`src/rtl/riscv_arb_pkg.sv`:
```
// Shared types for the unified-memory arbiter: FSM states and access owner.
package riscv_arb_pkg;

  typedef enum logic [1:0] {IDLE, BUSY, RESP} arb_state_t;

  typedef enum logic {OWN_IF, OWN_D} owner_t;

endpackage

```
`src/rtl/riscv_mem_arbiter_if.sv`:
```
// Requester and memory-side signals of the arbiter; slave = arbiter, master = requesters + memory.
interface riscv_mem_arbiter_if #(
  parameter int unsigned Bits    = 64,
  parameter int unsigned N       = 32,
  parameter int unsigned MemSize = 16
);
  localparam int unsigned AW = $clog2(MemSize);

  logic            if_req;
  logic [AW-1:0]   if_addr;
  logic            if_gnt;
  logic            if_rvalid;
  logic [N-1:0]    if_rdata;

  logic            d_req;
  logic            d_we;
  logic [AW-1:0]   d_addr;
  logic [Bits-1:0] d_wdata;
  logic            d_gnt;
  logic            d_rvalid;
  logic [Bits-1:0] d_rdata;

  logic            mem_en;
  logic            mem_we;
  logic [AW-1:0]   mem_addr;
  logic [Bits-1:0] mem_wdata;
  logic [Bits-1:0] mem_rdata;

  modport slave (
    input  if_req, if_addr, d_req, d_we, d_addr, d_wdata, mem_rdata,
    output if_gnt, if_rvalid, if_rdata, d_gnt, d_rvalid, d_rdata,
    output mem_en, mem_we, mem_addr, mem_wdata
  );

  modport master (
    output if_req, if_addr, d_req, d_we, d_addr, d_wdata, mem_rdata,
    input  if_gnt, if_rvalid, if_rdata, d_gnt, d_rvalid, d_rdata,
    input  mem_en, mem_we, mem_addr, mem_wdata
  );

endinterface

```
`src/rtl/riscv_mem_arbiter.sv`:
```
// Arbitrates fetch and load/store onto one fixed-latency memory; data wins unless fetch has
// waited MAX_STREAK consecutive data grants.
module riscv_mem_arbiter
  import riscv_arb_pkg::*;
#(
  parameter int unsigned Bits       = 64,
  parameter int unsigned N          = 32,
  parameter int unsigned MemSize    = 16,
  parameter int unsigned LAT        = 2,
  parameter int unsigned MAX_STREAK = 3
) (
  input  logic                clk,
  input  logic                rst,
  riscv_mem_arbiter_if.slave  bus
);

  localparam int unsigned AW = $clog2(MemSize);
  localparam int unsigned CW = (LAT > 1) ? $clog2(LAT) : 1;
  localparam int unsigned SW = (MAX_STREAK > 0) ? $clog2(MAX_STREAK + 1) : 1;

  arb_state_t      r_state, w_state_nxt;
  owner_t          r_owner;
  logic [AW-1:0]   r_addr;
  logic            r_we;
  logic [Bits-1:0] r_wdata;
  logic [Bits-1:0] r_d_rdata;
  logic [N-1:0]    r_if_rdata;
  logic [CW-1:0]   r_cnt;
  logic [SW-1:0]   r_streak;

  logic w_arb, w_pick_if, w_if_gnt, w_d_gnt, w_gnt, w_last, w_busy;

  always_comb begin
    // RESP doubles as an arbitration slot so back-to-back accesses lose no cycle
    w_arb       = !rst && (r_state == IDLE || r_state == RESP);
    w_pick_if   = bus.if_req && (!bus.d_req || r_streak == SW'(MAX_STREAK));
    w_if_gnt    = w_arb && w_pick_if;
    w_d_gnt     = w_arb && bus.d_req && !w_pick_if;
    w_gnt       = w_if_gnt || w_d_gnt;
    w_busy      = (r_state == BUSY);
    w_last      = w_busy && (r_cnt == CW'(LAT - 1));
    w_state_nxt = r_state;
    unique case (r_state)
      IDLE, RESP: w_state_nxt = w_gnt ? BUSY : IDLE;
      BUSY:       if (w_last) w_state_nxt = RESP;
      default:    w_state_nxt = IDLE;
    endcase
  end

  always_ff @(posedge clk) begin
    if (rst) begin
      r_state    <= IDLE;
      r_owner    <= OWN_IF;
      r_addr     <= '0;
      r_we       <= 1'b0;
      r_wdata    <= '0;
      r_cnt      <= '0;
      r_streak   <= '0;
      r_d_rdata  <= '0;
      r_if_rdata <= '0;
    end else begin
      r_state <= w_state_nxt;
      if (w_gnt) begin
        r_owner <= w_d_gnt ? OWN_D : OWN_IF;
        r_addr  <= w_d_gnt ? bus.d_addr : bus.if_addr;
        r_we    <= w_d_gnt && bus.d_we;
        r_wdata <= w_d_gnt ? bus.d_wdata : '0;
        r_cnt   <= '0;
      end else if (w_busy && !w_last) begin
        r_cnt <= r_cnt + CW'(1);
      end
      if (w_d_gnt && bus.if_req) begin
        if (r_streak != SW'(MAX_STREAK)) r_streak <= r_streak + SW'(1);
      end else if (w_gnt) begin
        r_streak <= '0;
      end
      // Each requester keeps its own read-data register so the other bus holds its value
      if (w_last) begin
        if (r_owner == OWN_D) r_d_rdata <= r_we ? '0 : bus.mem_rdata;
        else                  r_if_rdata <= bus.mem_rdata[N-1:0];
      end
    end
  end

  assign bus.if_gnt    = w_if_gnt;
  assign bus.d_gnt     = w_d_gnt;
  assign bus.if_rvalid = !rst && (r_state == RESP) && (r_owner == OWN_IF);
  assign bus.d_rvalid  = !rst && (r_state == RESP) && (r_owner == OWN_D);
  assign bus.if_rdata  = r_if_rdata;
  assign bus.d_rdata   = r_d_rdata;
  assign bus.mem_en    = w_busy;
  assign bus.mem_we    = w_busy && r_we;
  assign bus.mem_addr  = w_busy ? r_addr : '0;
  assign bus.mem_wdata = w_busy ? r_wdata : '0;

endmodule

```
`src/flat_wrapper.sv`:
```
// flat-port wrapper written by rule: the top's interface ports become plain ports
module riscv_mem_arbiter_flat import riscv_arb_pkg::*;
#(
  parameter int unsigned Bits       = 64,
  parameter int unsigned N          = 32,
  parameter int unsigned MemSize    = 16,
  parameter int unsigned LAT        = 2,
  parameter int unsigned MAX_STREAK = 3
)
  (clk, rst, bus_if_req, bus_if_addr, bus_d_req, bus_d_we, bus_d_addr, bus_d_wdata, bus_mem_rdata, bus_if_gnt, bus_if_rvalid, bus_if_rdata, bus_d_gnt, bus_d_rvalid, bus_d_rdata, bus_mem_en, bus_mem_we, bus_mem_addr, bus_mem_wdata);
  riscv_mem_arbiter_if #(.Bits(Bits), .N(N), .MemSize(MemSize)) bus_i ();
  input  logic clk;
  input  logic rst;
  input wire logic [$bits(bus_i.if_req)-1:0] bus_if_req;
  input wire logic [$bits(bus_i.if_addr)-1:0] bus_if_addr;
  input wire logic [$bits(bus_i.d_req)-1:0] bus_d_req;
  input wire logic [$bits(bus_i.d_we)-1:0] bus_d_we;
  input wire logic [$bits(bus_i.d_addr)-1:0] bus_d_addr;
  input wire logic [$bits(bus_i.d_wdata)-1:0] bus_d_wdata;
  input wire logic [$bits(bus_i.mem_rdata)-1:0] bus_mem_rdata;
  output wire logic [$bits(bus_i.if_gnt)-1:0] bus_if_gnt;
  output wire logic [$bits(bus_i.if_rvalid)-1:0] bus_if_rvalid;
  output wire logic [$bits(bus_i.if_rdata)-1:0] bus_if_rdata;
  output wire logic [$bits(bus_i.d_gnt)-1:0] bus_d_gnt;
  output wire logic [$bits(bus_i.d_rvalid)-1:0] bus_d_rvalid;
  output wire logic [$bits(bus_i.d_rdata)-1:0] bus_d_rdata;
  output wire logic [$bits(bus_i.mem_en)-1:0] bus_mem_en;
  output wire logic [$bits(bus_i.mem_we)-1:0] bus_mem_we;
  output wire logic [$bits(bus_i.mem_addr)-1:0] bus_mem_addr;
  output wire logic [$bits(bus_i.mem_wdata)-1:0] bus_mem_wdata;
  assign bus_i.if_req = bus_if_req;
  assign bus_i.if_addr = bus_if_addr;
  assign bus_i.d_req = bus_d_req;
  assign bus_i.d_we = bus_d_we;
  assign bus_i.d_addr = bus_d_addr;
  assign bus_i.d_wdata = bus_d_wdata;
  assign bus_i.mem_rdata = bus_mem_rdata;
  assign bus_if_gnt = bus_i.if_gnt;
  assign bus_if_rvalid = bus_i.if_rvalid;
  assign bus_if_rdata = bus_i.if_rdata;
  assign bus_d_gnt = bus_i.d_gnt;
  assign bus_d_rvalid = bus_i.d_rvalid;
  assign bus_d_rdata = bus_i.d_rdata;
  assign bus_mem_en = bus_i.mem_en;
  assign bus_mem_we = bus_i.mem_we;
  assign bus_mem_addr = bus_i.mem_addr;
  assign bus_mem_wdata = bus_i.mem_wdata;
  riscv_mem_arbiter #(.Bits(Bits), .N(N), .MemSize(MemSize), .LAT(LAT), .MAX_STREAK(MAX_STREAK)) u_core (.clk(clk), .rst(rst), .bus(bus_i));
endmodule
```
`config.mk`:
```
export PLATFORM = asap7
export DESIGN_NAME = riscv_mem_arbiter_flat
export DESIGN_NICKNAME = d
export VERILOG_FILES = /design/src/rtl/riscv_arb_pkg.sv /design/src/rtl/riscv_mem_arbiter_if.sv /design/src/rtl/riscv_mem_arbiter.sv /design/src/flat_wrapper.sv
export SDC_FILE = /design/constraint.sdc
export NUM_CORES = 1
export LEC_CHECK = 0
export BUFFER_PORTS_ARGS = -buffer_cell BUFx2_ASAP7_75t_R
export CAP_MARGIN = 20
export CORE_ASPECT_RATIO = 0.6
export CORE_MARGIN = 1
export CORE_UTILIZATION = 46
export CORNER = TC
export CTS_CLUSTER_SIZE = 14
export DETAILED_ROUTE_END_ITERATION = 6
export PLACE_DENSITY_LB_ADDON = 0.05
export SLEW_MARGIN = 25
export SYNTH_ARGS = -nofsm -noshare
export SYNTH_HDL_FRONTEND = slang
export SYNTH_SLANG_ARGS = --single-unit
export TNS_END_PERCENT = 5
```
`constraint.sdc`:
```
# times in ps, capacitances in fF
create_clock -name clk -period 241 [get_ports clk]
set_input_delay 12.05 -clock clk [delete_from_list [all_inputs] [get_ports clk]]
set_output_delay 12.05 -clock clk [all_outputs]
set_load 2 [all_outputs]
```
# Word-level counts from Yosys, hierarchy flattened
# Cells that the tools add are included.
# word_totals
regBits	171
inputBits	141
out_inout_bits	170
wordCells	57
# classes
addsub	2
n_eq_ne	6
muxes	12
bitwise	1
reduce_logical	27
# ops
cell	count
2-to-1 mux 64 bit	3
logical AND 1 bit	13
2-to-1 mux 2 bit	4
2-to-1 mux 4 bit	2
AND reduction 2 bit	3
equality test 2 bit (second input constant)	2
logical NOT 1 bit	4
!= test 2 bit (second input constant)	2
one-hot mux 2 bit (2 select lines)	1
OR reduction 2 bit	2
logical OR 1 bit	3
adder 2 x 1 -> 2 bit (second input constant)	1
equality test 2 x 1 -> 1 bit (second input constant)	1
logical NOT 2 bit	1
2-to-1 mux 1 bit	2
!= test 2 x 1 -> 1 bit (second input constant)	1
nonzero test 2 bit	1
adder 1 bit (second input constant)	1
inverter 1 bit	1

# Depth between registers and ports, before layout
# Gate-level depths: netlist of the first run.
# logic_depth
word_depth	8
mapped_depth	7
depth_no_buf	4

# Worst setup path before layout of the first run
# Ideal clock, no wire load.
# synth_timing
kind	register -> register
start	register u_core.r_state[1]
end	register u_core.r_if_rdata[10], in the netlist u_core.bus.if_rdata[10]
setup_ps	20.1
arrival_time_ps	215.5
t_required_ps	220.9
slack_ps	5.3
stages_incl_launch_ff	7
path_buffers	2
synth_period_minus_slack_ps	235.7
path_cell_list	DFFHQNx1 > INVx1 > OR4x1 > BUFx3 > BUFx3 > NAND2x1 > OA211x2
# synth_via
elab_chain_cells	3
# synth_rtl
item	line	text
start: declaration	riscv_mem_arbiter.sv:21	arb_state_t r_state, w_state_nxt;
start signal: assignment	riscv_mem_arbiter.sv:62	r_state <= w_state_nxt;
equality test 2 x 1 -> 1 bit	riscv_mem_arbiter.sv:40	w_busy = (r_state == BUSY);
logical AND 1 bit	riscv_mem_arbiter.sv:41	w_last = w_busy && (r_cnt == CW'(LAT - 1));
AND reduction 2 bit (no line)	n/a	
end signal: assignment	riscv_mem_arbiter.sv:80	else r_if_rdata <= bus.mem_rdata[N-1:0];
end: declaration	riscv_mem_arbiter.sv:27	logic [N-1:0] r_if_rdata;
# Every way passes these cells.
# A chain may end at the register's enable or synchronous reset.

# Worst setup path after layout of the first run
# layout_timing
start	register u_core.r_state[0]
end	output bus_d_rvalid
# layout_via
elab_chain_cells	3
# layout_rtl
item	line	text
equality test 2 bit	riscv_mem_arbiter.sv:88	assign bus.d_rvalid = !rst && (r_state == RESP) && (r_owner == OWN_D);
logical AND 1 bit (2 in series)	riscv_mem_arbiter.sv:88	
end: declaration	flat_wrapper.sv:25	output wire logic [$bits(bus_i.d_rvalid)-1:0] bus_d_rvalid;
# Every way passes these cells.

==> metrics.md, run 1 <==
| Metric | Value |
|---|---|
| Violated checks | `negative setup slack` |
| CTS Buffer Depth | `2` |
| Detail Placement HPWL | `1840 microns` |
| Slew HR | `0.554` |
| Crit path DAT | `273 ps` |
| N_diodes | `0` |
| Routed WL | `3440 microns` |
| GPL Wtd Cong | `0.559` |
| Fin worst setup slack | `-44.1 ps` |
| Critical path peak fanout | `3` |
| Worst r2r path cells | `6` |
| Hold depth | `4` |
| Hold Startpoint | `bus_d_req` |
| Pwr per Cell Area | `12000 nW/um^2` |
| M3 wire length | `1590 microns` |
| I/O Pins | `311` |
| Setup Crit Path Kind | `flip-flop to output port` |
| Final clock skew | `4.61 ps` |
| Congestion Overflow GR | `0` |
| GRT Resource Usage Total | `0.115` |
| Sw power | `475 uW` |
| Initial Util | `0.470` |
| Seq/Total Area, Yosys | `0.466` |
| Unrepaired setup endpoints after global routing | `true` |
| Commonest non-fill, non-tap cell in the layout | `BUFx2` |
| Nets | `1779` |
| Status | `finished, violations left` |
| Setup crit end kind | `output port` |
| Clk pwr share | `0.419` |
| Die footprint | `299 sq um` |
| Min Tclk post-route | `285 ps` |
| First drt pass iteration count | `4` |
| Initial DRC count | `278` |
| Final Max Slew Viols | `0` |
| P_int | `1640 uW` |
| Avg Cell Area, Syn | `0.126 sq um` |
| Number of global-route vias before repair | `9217` |
| Hold Path Class | `primary input to flip-flop` |
| First-pass GRT wire length | `4490 microns` |
| Num rows | `43` |
| Die W | `21.7 microns` |
| Synthesized instance count | `846` |
| Tot Pwr | `2120 uW` |
| Gate power share | `0.162` |
| Worst slack, placed | `-11.8 ps` |
| Wl on M2 | `1220 microns` |
| Synthesized flop and latch total | `171` |
| Vias | `11100` |
| Seq pwr share | `0.419` |
| CTS Buf Count | `17` |
| Worst skew pair latency | `84 ps` |
| Slew @ Worst Pin | `143 ps` |
| Sink Count | `171` |
| Die H | `13.8 microns` |
| Switch share | `0.224` |
| PortBufs | `310` |
| Final hold slack | `9.40 ps` |
| WP data required | `229 ps` |
| Crit start category | `flip-flop` |
| Number of antenna-violating nets in the routed design | `0` |
| Most frequent cells in the layout | `BUFx2, DFFHQNx1, INVx1` |
| Final Cycle Share | `1.18` |
| Final Hold Vio Count | `0` |
| CTS clk-pin slew, worst paths | `16 ps` |
| H-Tree Depth | `4` |
| Max_cap viols | `0` |
| Count of different cell masters after synthesis | `22` |
| FMAX | `3.51 GHz` |
| CTS tree | `done` |
| DRC | `0` |
| Syn nets | `987` |
| WL/cell | `1.98 microns` |
| Netlist Area Pre-Place | `107 sq um` |
| Core ar. | `228 sq um` |
| Finish-stage setup viols | `205` |
| Largest net degree at the start of global routing | `79` |
| M4 Wirelength | `439 microns` |
| VDD IR-drop max | `9.31 mV` |
| Area grow syn2layout | `64.8%` |
| Static Leak | `0.185 uW` |
| R2R Path Start | `u_core.r_state[0]` |
| CP startpoint | `u_core.r_state[0]` |
| Synth warnings | `1` |
| Share of layout cells above drive strength 1 | `0.604` |
| DR vias/cell | `6.37` |
| Root buf cell | `BUFx4` |
## routing by layer
metal,vias to the layer above,global-route usage,share of wire
M5,0,0.0516,0.054
M2,5628,0.272,0.35
M7,-,0,0
M1,4322,-,-
M3,906,0.191,0.46
M6,0,0,0
M4,206,0.0585,0.13
## synth_stat cells, drive strengths merged
library cell | number | area, sq um
OA21 | 69 | 7.04
AO21 | 1 | 0.0875
NAND2 | 35 | 3.06
INV | 170 | 7.51
OR2 | 4 | 0.350
AOI211 | 1 | 0.175
OR4 | 5 | 0.510
OR3 | 2 | 0.190
NOR2 | 77 | 6.74
OA211 | 37 | 4.32
AND4 | 3 | 0.306
BUF | 70 | 6.21
AO22 | 65 | 8.53
DFFHQN | 171 | 49.9
AOI21 | 4 | 0.467
AND3 | 132 | 11.5
## flip-flops by register name (all words and copies together), names as in the netlist
signal and flops:
u_core.r_cnt 1, u_core.r_addr 4, u_core.r_wdata 64, u_core.r_state 2, u_core.r_streak 2, u_core.bus.d_rdata 64
u_core.r_owner 1, u_core.r_we 1, u_core.bus.if_rdata 32
## logic make-up after synthesis
kind of cell	Yosys count	share of synthesized area
and+or+nand+nor	258	0.212
DFF	171	0.466
AOI/OAI and AO/OA	177	0.193
buffers and inverters	240	0.128
## final timing paths
check | end | slack (ps)
setup / recovery | bus_d_rvalid | -44
hold / removal | u_core.r_streak[1] | 9
setup reg to reg | u_core.r_addr[3] | -25
hold reg to reg | u_core.r_wdata[36] | 63
## power groups by stage
stage	logic [uW]	clock network, uW	registers [uW]
final	344	888	888
after global routing	357	916	888
after CTS	267	892	888
after detailed placement	177	0	916
after global placement	177	0	916
after floorplan	109	0	915
## critical path, stage by stage (launching register included)
cell and delay [ps]:
DFFHQNx1 70, BUFx3 30, NAND2x2 10, BUFx3 19, OR3x1 28, INVx1 11, BUFx3 20
## area by class of cell
| type | instances | area (sq um) |
|---|---|---|
| Inverter | 170 | 7.51 |
| Timing Repair Buffer | 843 | 66.1 |
| Fill cell | 945 | 51.4 |
| Sequential cell | 171 | 49.9 |
| Clock inverter | 3 | 0.262 |
| Multi-Input combinational cell | 435 | 43.5 |
| Clock buffer | 28 | 6.39 |
| Tap cell | 86 | 2.51 |
## stage by stage
stage / utilization / instances / instance area [sq um] / setup TNS [ps]
CTS: 0.697 / 1507 / 159 / -3341
detailed placement: 0.572 / 1211 / 130 / -395
finish: 0.774 / 1736 / 176 / -3922
global route: 0.774 / 1736 / 176 / -5289
global placement: 0.572 / 1211 / 130 / -230
floorplan: - / 846 / 107 / 0
## what timing repair did
action,in CTS,in global routing
setup buffers,7,4
hold buffers,252,226
setup endpoints to repair,147,237
cloned,6,0
hold endpoints to repair,169,148
pin swaps,34,16
resized for setup,87,25
No activity file was read; power rests on OpenSTA's default activity.
==> run 2, diff against run 1 <==
- CORE_UTILIZATION: 46 -> 25
- SETUP_SLACK_MARGIN: not set -> 40.0
==> run 2 against run 1 <==
Effect of this change:
- the run still ends with negative setup slack unresolved
- sequential power is essentially flat
- global-route usage shrank 4.1 points
- combinational power shrank 7.0%
- flip-flop and latch count is the same
- highest routed layer unchanged
==> metrics.md, run 2 (synthesis results as in run 1) <==
| Metric | Value |
|---|---|
| CTS Buf Count | `17 (unchanged)` |
| N_diodes | `0 (unchanged)` |
| Finish-stage setup viols | `152 (-26%)` |
| Commonest non-fill, non-tap cell in the layout | `BUFx2` |
| Share of layout cells above drive strength 1 | `0.596 (-0.00805)` |
| I/O Pins | `311 (unchanged)` |
| Die footprint | `517 sq um (+73%)` |
| Largest net degree at the start of global routing | `102 (+29%)` |
| Nets | `1703 (-4.3%)` |
| Area grow syn2layout | `64.1%` |
| DR vias/cell | `5.89 (-7.6%)` |
| PortBufs | `310 (unchanged)` |
| Initial DRC count | `183 (-34%)` |
| Slew @ Worst Pin | `170 ps (+27.3 ps)` |
| VDD IR-drop max | `6.09 mV (-35%)` |
| DRC | `0 (unchanged)` |
| GPL Wtd Cong | `0.538 (-3.8%)` |
| First-pass GRT wire length | `4890 microns (+9.0%)` |
| Root buf cell | `BUFx8` |
| Critical path peak fanout | `6 (+3)` |
| Fin worst setup slack | `-44.7 ps (-0.595 ps)` |
| Detail Placement HPWL | `2200 microns (+19%)` |
| Max_cap viols | `0 (unchanged)` |
| Final Cycle Share | `1.19 (+0.00247)` |
| Initial Util | `0.252 (-0.218)` |
| Worst setup endpoint | `bus_mem_addr[0]` |
| Setup crit end kind | `output port` |
| Final core occ | `0.414 (-0.360)` |
| Final Max Slew Viols | `0 (unchanged)` |
| Number of global-route vias before repair | `9506 (+3.1%)` |
| Static Leak | `0.185 uW (about the same)` |
| Final Hold Vio Count | `0 (unchanged)` |
| Worst r2r path cells | `6 (unchanged)` |
| R2R Path Start | `u_core.r_state[0]` |
| CTS clk-pin slew, worst paths | `14 ps (-2 ps)` |
| Slew HR | `0.469 (-0.0854)` |
| Pwr per Cell Area | `12800 nW/um^2 (+6.0%)` |
| WP data required | `229 ps (about the same)` |
| Worst slack, placed | `-20.2 ps (-8.39 ps)` |
| CTS Buffer Depth | `2 (unchanged)` |
| CTS tree | `done` |
| Hold Path Class | `primary input to flip-flop` |
| WL/cell | `1.95 microns (-1.3%)` |
| Die W | `28.7 microns (+32%)` |
| Crit path DAT | `274 ps (about the same)` |
| First drt pass iteration count | `4 (unchanged)` |
| Num rows | `59 (+37%)` |
| Min Tclk post-route | `286 ps (+0.595 ps)` |
| Most frequent cells in the layout | `BUFx2, DFFHQNx1, INVx1` |
| H-Tree Depth | `4 (unchanged)` |
| CP startpoint | `u_core.r_state[0]` |
| Congestion Overflow GR | `0 (unchanged)` |
| Routed WL | `3370 microns (-2.1%)` |
| Reg-to-reg endpoint | `u_core.r_addr[2]` |
| Number of antenna-violating nets in the routed design | `0 (unchanged)` |
| Reg2reg setup slack | `-18 ps (+6 ps)` |
| Setup Crit Path Kind | `flip-flop to output port` |
| Tot Pwr | `2240 uW (+5.6%)` |
| GRT Resource Usage Total | `0.0745 (-0.0407)` |
| Core ar. | `424 sq um (+86%)` |
| Fin cells | `1723 (-0.75%)` |
| Sink Count | `171 (unchanged)` |
| Worst skew pair latency | `80 ps (-4 ps)` |
| Status | `finished, violations left` |
| Final hold slack | `2.40 ps (-7.00 ps)` |
| FMAX | `3.50 GHz (-0.21%)` |
| Crit start category | `flip-flop` |
| Unrepaired setup endpoints after global routing | `true` |
| Die H | `18.0 microns (+30%)` |
| Violated checks | `negative setup slack` |
| Final clock skew | `7.28 ps (+2.67 ps)` |
| Vias | `10100 (-8.3%)` |
| Dpl cells | `1283 (+5.9%)` |
## run 2: cell count changes in the layout (fill, tap and decap cells not counted), sizes merged
cell and change:
INV +6, CKINVDC +3, BUF -84
## run 2: power breakdown
group | total [uW] | internal [uW] | switching, uW
Sequential | 890 | 879 | 11.1
Combinational | 320 | 189 | 131
Clock | 1030 | 604 | 425
Total | 2240 | 1670 | 567
## run 2: worst max-delay path: stages (launching register included)
cell,delay (ps)
DFFHQNx1,67
INVx5,12
BUFx12f,20
BUFx16f,21
NAND2x2,17
BUFx6f,23
NOR2x2,10
BUFx6f,20
## run 2: area by class of cell
cell class              instances  area (sq um)
inverters                     170          7.51
clock inverters                12          2.03
multi-input cells             435          44.3
well taps                     148          4.32
fillers                      2212           249
repair buffers                767          61.1
clock buffers                  20          6.39
flip-flops and latches        171          49.9
## run 2: how the worst min path moves through the flow
| stage | from | to | slack, ps | depth (start not counted) |
|---|---|---|---|---|
| global placement | bus_d_we | u_core.r_we | 34 | 2 |
| floorplan | bus_d_wdata[0] | u_core.r_wdata[0] | 21 | 1 |
| CTS | bus_d_req | u_core.r_owner | -33 | 3 |
| global route | bus_if_addr[1] | u_core.r_addr[1] | -0.1 | 4 |
| finish | bus_d_addr[2] | u_core.r_addr[2] | 2 | 4 |
| detailed placement | bus_d_we | u_core.r_we | 34 | 2 |
## run 2: per-layer routing
metal	share of wire	vias to the layer above	wire length [microns]	GRT usage
M7	0	-	0	0
M5	0.061	0	206	0.0304
M3	0.46	482	1540	0.140
M1	-	4171	-	-
M6	0	0	0	0
M2	0.42	5243	1420	0.170
M4	0.058	250	194	0.0253
## run 2: what timing repair did
action | CTS | global route
pin swaps | 48 | 18
gates cloned | 3 | 1
hold buffers | 267 | 123
endpoints found under the hold margin | 169 | 94
setup buffers | 8 | 6
setup endpoints to repair | 242 | 245
resized for setup | 79 | 13
## run 2: per-stage QoR
stage / setup TNS, ps / area (sq um)
3_5_place_dp: -271 / 134
2_1_floorplan: 0 / 108
3_3_place_gp: -146 / 134
6_report: -3030 / 175
5_1_grt: -5437 / 175
4_1_cts: -3123 / 165
